[config.mk]
export PLATFORM = asap7
export DESIGN_NAME = hs_fifo_master
export DESIGN_NICKNAME = d
export VERILOG_FILES = /design/src/rtl/hs_pkg.sv /design/src/rtl/hs_fifo_ram.sv /design/src/rtl/hs_fifo_master.sv
export SDC_FILE = /design/constraint.sdc
export NUM_CORES = 1
export LEC_CHECK = 0
export ABC_AREA = 1
export BUFFER_PORTS_ARGS = -buffer_cell BUFx4_ASAP7_75t_R
export CORE_MARGIN = 1
export CORE_UTILIZATION = 29
export CORNER = BC
export DETAILED_ROUTE_END_ITERATION = 6
export GPL_ROUTABILITY_DRIVEN = 0
export SKIP_CTS_REPAIR_TIMING = 1
export SLEW_MARGIN = 10
export SYNTH_ARGS = -nofsm -noshare
export SYNTH_HDL_FRONTEND = slang
export SYNTH_SLANG_ARGS = --single-unit
export TNS_END_PERCENT = 100
[constraint.sdc]
# times in ps, capacitances in fF
create_clock -name clk -period 245 [get_ports clk]
set_input_delay 12.25 -clock clk [delete_from_list [all_inputs] [get_ports clk]]
set_output_delay 12.25 -clock clk [all_outputs]
set_load 5 [all_outputs]
[src/rtl/hs_pkg.sv]
// Shared constants and helpers for the handshake FIFO master.
// Holds the default sizing and the log2 helper used to derive pointer and count widths.
package hs_pkg;

   localparam int unsigned DEF_DATA_W = 32;
   localparam int unsigned DEF_DEPTH  = 4;

   // Ceiling log2, evaluated at elaboration time; DEPTH is a power of two so it is exact.
   function automatic int unsigned log2(input int unsigned v);
      int unsigned r;
      int unsigned p;
      r = 0;
      p = 1;
      while (p < v) begin
         p = p * 2;
         r = r + 1;
      end
      return r;
   endfunction

endpackage

[src/rtl/hs_fifo_ram.sv]
// DEPTH x DATA_W storage: one synchronous write port, one asynchronous read port.
// Asynchronous reset clears every entry so the read port shows zero out of reset.
module hs_fifo_ram
   import hs_pkg::*;
#(
   parameter int unsigned DATA_W = DEF_DATA_W,
   parameter int unsigned DEPTH  = DEF_DEPTH,
   localparam int unsigned PTR_W = log2(DEPTH)
) (
   input  logic              clk,
   input  logic              rst_n,
   input  logic              we,
   input  logic [PTR_W-1:0]  waddr,
   input  logic [DATA_W-1:0] wdata,
   input  logic [PTR_W-1:0]  raddr,
   output logic [DATA_W-1:0] rdata
);

   logic [DATA_W-1:0] mem [DEPTH];

   always_ff @(posedge clk or negedge rst_n) begin
      if (!rst_n) begin
         for (int unsigned i = 0; i < DEPTH; i++) begin
            mem[i] <= '0;
         end
      end else if (we) begin
         mem[waddr] <= wdata;
      end
   end

   assign rdata = mem[raddr];

endmodule

[src/rtl/hs_fifo_master.sv]
// Buffered valid/ready source: loads words on en, presents them FIFO-ordered on the output handshake.
// valid, full and level come from registered state only, so ready/en never reach them combinationally.
module hs_fifo_master
   import hs_pkg::*;
#(
   parameter int unsigned DATA_W = DEF_DATA_W,
   parameter int unsigned DEPTH  = DEF_DEPTH,
   localparam int unsigned PTR_W = log2(DEPTH),
   localparam int unsigned CNT_W = log2(DEPTH) + 1
) (
   input  logic              clk,
   input  logic              rst_n,
   input  logic              en,
   input  logic [DATA_W-1:0] data_in,
   output logic              full,
   output logic              valid,
   input  logic              ready,
   output logic [DATA_W-1:0] data_out,
   output logic [CNT_W-1:0]  level,
   output logic              overflow
);

   logic [PTR_W-1:0] wr_ptr;
   logic [PTR_W-1:0] rd_ptr;
   logic             accept;
   logic             pop;

   assign full   = (level == CNT_W'(DEPTH));
   assign valid  = (level != '0);
   // Full blocks loads even when a pop frees a slot in the same cycle.
   assign accept = en & ~full;
   assign pop    = valid & ready;

   always_ff @(posedge clk or negedge rst_n) begin
      if (!rst_n) begin
         wr_ptr   <= '0;
         rd_ptr   <= '0;
         level    <= '0;
         overflow <= 1'b0;
      end else begin
         if (accept) begin
            wr_ptr <= wr_ptr + PTR_W'(1);
         end
         if (pop) begin
            rd_ptr <= rd_ptr + PTR_W'(1);
         end
         if (accept && !pop) begin
            level <= level + CNT_W'(1);
         end else if (!accept && pop) begin
            level <= level - CNT_W'(1);
         end
         if (en && full) begin
            overflow <= 1'b1;
         end
      end
   end

   hs_fifo_ram #(
      .DATA_W (DATA_W),
      .DEPTH  (DEPTH)
   ) u_ram (
      .clk   (clk),
      .rst_n (rst_n),
      .we    (accept),
      .waddr (wr_ptr),
      .wdata (data_in),
      .raddr (rd_ptr),
      .rdata (data_out)
   );

endmodule

==> impl_metrics.ini, run 1 <==
[synthesis]
yosysWarnings = 1
yosys_most_used_dff = DFFASRHQNx1
async_flop_share_pct = 100
avgSynthCellArea_um2 = 0.151
synth_commonest_cells = AO21x1 (193), DFFASRHQNx1 (136), NAND2x1 (104)
ys_ff_latch = 136
synth_area_leaders = DFFASRHQNx1 (53%), AO21x1 (17%), NAND2x1 (9.3%)
synth_top_area_share_pct = 52.9
syn-cell-area_um2 = 97.4
yosys.area.top_type = DFFASRHQNx1
synth.most_common_cell = AO21x1
ys_seq_area_share_pct = 52.9
netlist_instances = 643
synth_cell_types = 20

[final_layout]
fin_area_um2 = 130
stdcell_count = 1138
fillers = 1660
nets = 1027
antenna_cells = 0
area_growth_pct = 33.2
register_area_um2 = 51.6
multi_input_area_um2 = 41.6
drive_gt1_share_pct = 34.9
fin_util_pct = 39.3

[route]
drt_iter0_markers = 103
drc_errors = 0
ant_nets = 0
wire_per_inst_um = 1.93
via_per_inst = 6.34
first_pass_iters = 2
vias = 7216
wirelength_um = 2200

[worst_setup_path]
slowest_delay_ps = 42
reg2reg_to = u_ram.mem[96]
critPathKind = flop to output pin
r2r_start = level[1]
cp_data_required_time_ps = 233
worst_ep_arrival_time_ps = 226
cp_max_fo = 20
critPathTopFamily = buffers and inverters
worstPathCellList = BUFx6f -> INVx4 -> BUFx6f -> AO21x1 -> AO21x1 -> NAND2x1 -> BUFx4
r2r.worst_path.cells = 8
cp-start-kind = flop
crit_slowest_cell = DFFASRHQNx1
worstSetupEndpointType = output pin
worst-path-buf-inv = 4
ff2ff_setup_slack_ps = 26

[floorplanning]
num_io_pins = 74
die_h_um = 20.3
core-area_um2 = 330
fp.dieArea_um2 = 413
initial_utilization_pct = 29.5
rows = 67
die_w_um = 20.3

[sta]
skew_ps = 3.02
fin_crit_sh_pct = 97.1
setup_slack_ps = 7.22
period_minus_slack_ps = 238
relSlewSlack_pct = 50.7
worstMarginPinSlew_ps = 158
hold_violations = 0
fin_setup_tns_ps = 0
setup_violations = 0
clock.fmax_mhz = 4210
slew_violations = 0

[placement]
dp_hpwl_um = 1330
place_ws_ps = 32.0
port_buffers = 73
dpl-instance-area_um2 = 113
place_inst = 961

[min_path]
min-delay-start = en
whs_path_depth = 5
hold_path.class = input port to flop
min_to = wr_ptr[1]

[clock_tree]
clock-root-buffer = BUFx4
cts.sinks = 136
insertion_delay_ps = 61
clkTransAtPathRegs_ps = 12
cts_tree = done
htree_levels = 4
cts_buffers = 17
cts.path.max_buffers = 2

[status]
status = complete, no violations

[grt]
track_usage_pct = 6.17
grt_pass1_wl_um = 3210
top_usage_layer = M2
grt_max_degree = 65
grt_use_m3_pct = 11.8
grt_pass1_vias = 6038
grt_use_m2_pct = 14.9
gr-total-overflow = 0
grtUsagem4_pct = 1.79

[power]
ir_drop_v = 0.0106
p_leak_nw = 63.6
powerDensity_nw_per_um2 = 44500

[job]
cap_violations = 0
report_power, final:
| group | total (mW) | internal (mW) | switching (mW) |
|---|---|---|---|
| Clock | 0.876 | 0.506 | 0.370 |
| Sequential | 1.77 | 1.46 | 0.313 |
| Combinational | 3.12 | 1.61 | 1.52 |
metal layers:
| layer | wire [um] | part of all wire, % |
|---|---|---|
| M2 | 903 | 41 |
| M3 | 1080 | 49 |
| M4 | 162 | 7.4 |
| M5 | 54 | 2.5 |
| M6 | 0 | 0 |
| M7 | 0 | 0 |
registers in the layout (all words and copies together), names as in the netlist:
name       count
overflow       1
u_ram.mem    128
rd_ptr         2
level          3
wr_ptr         2
worst min-delay path, delay by kind of cell:
| kind | cells | cell delay, ps |
|---|---|---|
| AO/OA/AOI/OAI | 1 | 7 |
| AND/OR/NAND/NOR | 1 | 9 |
| XOR/XNOR | 1 | 20 |
| buffers and inverters | 2 | 28 |
per-stage QoR:
step	hold slack, ps	power [mW]
after floorplan	-4.65	4.06
after global placement	25.6	4.66
after detailed placement	25.0	4.67
after CTS	-42.0	5.56
after global routing	0.537	5.97
final	3.33	5.77
cells in the final DEF, fill, tap and decap left out, types with 2 or more instances in the layout:
master       count
BUFx3           10
AO21x1         193
NAND2x1        104
NOR2x2           3
NAND2x2          3
XOR2x2           5
BUFx4           74
TIEHIx1        136
INVx5            6
NAND3x1          4
BUFx2          138
BUFx6f          13
BUFx8            2
INVx1            7
INVx4            4
NOR2x1          69
INVx3            3
BUFx12           3
OA21x2          64
BUFx10          16
OAI21x1          2
DFFASRHQNx1    136
layout make-up:
cell class,count,share of cell area (%)
Tap cell,134,3.01
Timing Repair inverter,1,0.0449
Inverter,9,0.360
Multi-Input combinational cell,452,32.1
Timing Repair Buffer,238,16.2
Clock inverter,11,0.787
Sequential cell,136,39.7
Tie cell,136,4.58
Clock buffer,21,3.23
worst max path at each step:
stage | slack, ps | start | endpoint | cells past startpoint
CTS | -22 | rd_ptr[1] | data_out[29] | 5
global route | -1 | rd_ptr[1] | data_out[13] | 7
detailed placement | 32 | level[0] | u_ram.mem[79] | 7
finish | 7 | rd_ptr[1] | data_out[12] | 7
floorplan | 37 | level[1] | u_ram.mem[65] | 6
global placement | 36 | level[0] | u_ram.mem[79] | 7
cell families after synthesis:
kind of cell              count (synthesis)  synth area share, %
buffers and inverters                    54                 4.31
AOI/OAI and AO/OA                       260                 24.4
DFF                                     136                 52.9
other                                     1               0.0449
xor gates and xnor gates                  5                0.823
and+or+nand+nor                         187                 17.5
Power figures use the tool's default switching activity.
==> inputs of run 2 (changes only) <==
Settings changed: CORE_ASPECT_RATIO set to 0.7.
==> run 2 against run 1 <==
  * Core utilization is 0.30 points lower
  * Maximum frequency rose by 1.1%
  * Wire length down 1.3%
  * Combinational power decreased by 4%
  * First-iteration DRC count rose by 51%
  * Power rose by 5.0%
  * Sequential share of layout area increased by 0.25 points
  * Die area rose by 0.28%
  * Sequential cell count did not move
  * Largest power group unchanged
==> impl_metrics.ini, run 2 (synthesis results as in run 1) <==
[worst_setup_path]
crit_slowest_cell = DFFASRHQNx1
cp-start-kind = flop
worstPathCellList = BUFx5 -> AO21x1 -> AO21x1 -> NAND2x1 -> BUFx4
ff2ff_setup_slack_ps = 16
cp_data_required_time_ps = 233
path_common_cell = AO21x1
startpoint = rd_ptr[1]
critPathKind = flop to output pin
slowest_delay_ps = 49
cp_max_fo = 33
r2r_start = level[1]
worstSetupEndpointType = output pin
worst_ep_arrival_time_ps = 223

[floorplanning]
core-area_um2 = 331
die_w_um = 23.9
num_io_pins = 74
initial_utilization_pct = 29.5
rows = 56
fp.dieArea_um2 = 414
die_h_um = 17.3

[clock_tree]
insertion_delay_ps = 59
clkTransAtPathRegs_ps = 11
cts_buffers = 17
htree_levels = 4
cts.sinks = 136
clock-root-buffer = BUFx8
cts.path.max_buffers = 2
cts_tree = done

[route]
drt_iter0_markers = 156
m4_length_um = 173
wire_per_inst_um = 2.00
wirelength_um = 2170
m2Wirelength_um = 973
m3WireLength_um = 969
ant_nets = 0
drc_errors = 0
via_per_inst = 6.60
vias = 7178
first_pass_iters = 4

[power]
total_power_mw = 6.06
clock_power_share_pct = 21.0
p_sw_share_pct = 36.0
power_frac_seq_pct = 29.3
powerDensity_nw_per_um2 = 47000
power.internal_mw = 3.88
p_leak_nw = 64.3
pwr-share-comb_pct = 49.8
p_sw_mw = 2.18
ir_drop_v = 0.0166

[sta]
worstMarginPinSlew_ps = 158
grt_setup_unrepaired = false
fin_setup_tns_ps = 0
period_minus_slack_ps = 235
relSlewSlack_pct = 50.5
skew_ps = 4.50
fin_crit_sh_pct = 96.0
clock.fmax_mhz = 4250
setup_violations = 0
hold_violations = 0
slew_violations = 0

[final_layout]
fin_util_pct = 39.0
final_common_cell = AO21x1
largest_reg_flops = 128
area_growth_pct = 32.4
nets = 998
top_register = u_ram.mem
fillers = 1641
antenna_cells = 0
final_cell_mix = AO21x1 (193), DFFASRHQNx1 (136), TIEHIx1 (136)
top_regs = u_ram.mem (128), level (3)
drive_gt1_share_pct = 32.8

[placement]
dp_hpwl_um = 1300
port_buffers = 73

[grt]
grt_pass1_vias = 5973
track_usage_pct = 6.23
gr-total-overflow = 0
grt_max_degree = 55
grt_pass1_wl_um = 3220

[min_path]
hold_path.class = input port to flop
min-delay-start = data_in[6]

[job]
cap_violations = 0

[status]
status = complete, no violations
-- run 2: cell count changes in the layout (fill, tap and decap cells not counted), sizes merged --
cell / before / now
BUF: 259 / 240
INV: 21 / 11
-- run 2: final cells by class --
class	count	area [um^2]	area share [%]
Sequential cell	136	51.6	40.0
Tie cell	136	5.95	4.61
Clock inverter	2	0.175	0.136
Inverter	9	0.408	0.317
Timing Repair Buffer	210	18.4	14.2
Multi-Input combinational cell	452	41.6	32.3
Tap cell	112	3.27	2.53
Clock buffer	30	7.64	5.92
-- run 2: worst max-delay path: cells and delay by family (launching register included) --
family / cells / cell delay (ps)
flip-flops: 1 / 49
buffers and inverters: 2 / 59
AND/OR/NAND/NOR: 1 / 12
AO/OA/AOI/OAI: 2 / 39
-- run 2: final timing paths --
kind,endpoint,cells past startpoint
min reg2reg,u_ram.mem[19],2
max in group asynchronous,u_ram.mem[38],5
min in group asynchronous,u_ram.mem[31],5
max reg2reg,u_ram.mem[100],8
max,data_out[30],5
min,u_ram.mem[70],4
-- run 2: stage by stage --
step                hold WS (ps)  area (um^2)  setup slack, ps  cells
finish                     0.493          129             9.70   1087
global route             -0.0623          129            0.703   1087
CTS                        -31.4          120             1.28    971
detailed placement          33.9          113             39.2    939
global placement            33.9          113             41.8    939
floorplan                  -4.65          103             37.3    778
-- run 2: power by group through the flow --
stage	logic, mW	registers (mW)	clock network, mW
after global routing	3.15	1.80	1.31
after CTS	2.90	1.77	1.28
final	3.01	1.77	1.27
after global placement	2.87	1.79	0
after detailed placement	2.88	1.78	0
after floorplan	2.31	1.75	0
-- run 2: routing by layer --
layer / track usage [%] / part of all wire [%]
M5: 2.06 / 2.5
M4: 2.18 / 8.0
M7: 0 / 0
M6: 0 / 0
M2: 16.1 / 45
M3: 10.7 / 45
==> inputs of run 3 (changes only) <==
==> constraint.sdc (replaced) <==
# times in ps, capacitances in fF
create_clock -name clk -period 245 [get_ports clk]
set_input_delay 61.25 -clock clk [delete_from_list [all_inputs] [get_ports clk]]
set_output_delay 61.25 -clock clk [all_outputs]
set_load 5 [all_outputs]
==> run 3 against run 2 <==
  * The flow now finishes with violations (negative setup slack)
  * Clock skew rose by 0.88 ps
  * Register-to-register slack barely moved
  * Sequential power barely moved
  * Power rose by 0.72%
  * Sequential cell count did not move
  * Core utilization fell by 1.7 points
  * Count of clock-buffer cells in the layout fell by 8
  * Maximum frequency fell by 16%
  * Via count fell by 6.3%
  * Worst setup slack got worse by 45 ps
==> impl_metrics.ini, run 3 (synthesis results as in run 1) <==
[job]
cap_violations = 0

[final_layout]
antenna_cells = 0
final_common_cell = AO21x1
top_regs = u_ram.mem (128), level (3)
nets = 902
drive_gt1_share_pct = 25.5
fin_util_pct = 37.3
largest_reg_flops = 128
final_cell_mix = AO21x1 (193), DFFASRHQNx1 (136), TIEHIx1 (136)
fillers = 1572
register_area_um2 = 51.6
top_register = u_ram.mem
multi_input_area_um2 = 41.7
area_growth_pct = 26.7

[floorplanning]
initial_utilization_pct = 29.5
core-area_um2 = 331
fp.dieArea_um2 = 414
rows = 56
num_io_pins = 74
die_h_um = 17.3
die_w_um = 23.9

[worst_setup_path]
cp-start-kind = flop
reg2reg_to = u_ram.mem[69]
cp_max_fo = 13
critPathKind = flop to output pin
worstSetupEndpointType = output pin
cp_data_required_time_ps = 184
r2r.worst_path.cells = 7
worstPathCellList = INVx3 -> BUFx3 -> BUFx6f -> AO21x1 -> NAND2x1 -> BUFx4
critPathTopFamily = buffers and inverters
worst-path-buf-inv = 4
ff2ff_setup_slack_ps = 15
r2r_start = level[0]
worst_ep_arrival_time_ps = 219
crit_slowest_cell = DFFASRHQNx1
slowest_delay_ps = 49

[min_path]
hold_path.class = input port to asynchronous set/reset pin

[route]
m3WireLength_um = 948
m2Wirelength_um = 1010
drc_errors = 0
first_pass_iters = 4
ant_nets = 0
drt_iter0_markers = 200
via_per_inst = 6.80
wirelength_um = 2210
vias = 6728
m4_length_um = 177
wire_per_inst_um = 2.23

[clock_tree]
clkTransAtPathRegs_ps = 10
cts_tree = done
insertion_delay_ps = 60
cts_buffers = 17
cts.path.max_buffers = 2
clock-root-buffer = BUFx8
htree_levels = 4
cts.sinks = 136

[placement]
port_buffers = 73
dp_hpwl_um = 1320

[grt]
track_usage_pct = 6.30
grt_pass1_wl_um = 3250
grt_max_degree = 47
gr-total-overflow = 0
grt_pass1_vias = 6049

[status]
status = complete, but fails checks
violations = negative setup slack

[power]
total_power_mw = 6.10
ir_drop_v = 0.0170
powerDensity_nw_per_um2 = 49400
p_leak_nw = 62.0

[sta]
hold_violations = 0
worstMarginPinSlew_ps = 121
setup_violations = 32
fin_setup_tns_ps = -1006
skew_ps = 5.38
grt_setup_unrepaired = true
fin_crit_sh_pct = 114
clock.fmax_mhz = 3570
relSlewSlack_pct = 62.3
period_minus_slack_ps = 280
setup_slack_ps = -35.0
slew_violations = 0
run 3: area by class of cell:
| type | instances | area share [%] |
|---|---|---|
| multi-input combinational | 452 | 33.8 |
| clock inverter | 9 | 0.591 |
| sequential | 136 | 41.8 |
| inverter | 9 | 0.354 |
| timing repair buffer | 114 | 10.8 |
| tie | 136 | 4.82 |
| tap | 112 | 2.65 |
| clock buffer | 22 | 5.25 |
run 3: worst max-delay path by stage:
| stage | from | end | cells past startpoint |
|---|---|---|---|
| final | rd_ptr[1] | data_out[9] | 6 |
| after detailed placement | rd_ptr[1] | data_out[28] | 5 |
| after CTS | rd_ptr[1] | data_out[28] | 5 |
| after global routing | rd_ptr[1] | data_out[10] | 6 |
| after floorplan | rd_ptr[0] | data_out[31] | 6 |
| after global placement | rd_ptr[1] | data_out[23] | 5 |
run 3: through the flow:
step                hold slack, ps  setup WS [ps]  area, um^2  instances
floorplan                     44.3           35.8         103        778
global placement              46.5           24.2         113        943
detailed placement            46.4           22.5         113        943
CTS                           11.8          -42.8         120        974
global route                  9.68          -40.5         123        990
finish                        9.25          -35.0         123        990
run 3: per-layer routing:
metal | vias to the layer above | GRT usage (%) | part of all wire (%)
M2 | 3854 | 16.3 | 46
M1 | 2462 | - | -
M3 | 343 | 10.7 | 43
M5 | 0 | 2.13 | 3.1
M6 | 0 | 0 | 0
M4 | 69 | 2.22 | 8.0
M7 | - | 0 | 0
run 3: worst reg2reg max path: stages (launching register included):
cell and delay [ps]:
DFFASRHQNx1 56, NAND2x2 21, OAI21x1 24, NOR2x2 23
NAND2x2 14, BUFx6f 21, NAND2x1 35, OA21x2 17
run 3: where the power goes:
| group | total, mW | internal, mW | switching, mW |
|---|---|---|---|
| clock network | 1.18 | 0.777 | 0.405 |
| logic | 3.14 | 1.62 | 1.52 |
| registers | 1.78 | 1.46 | 0.317 |
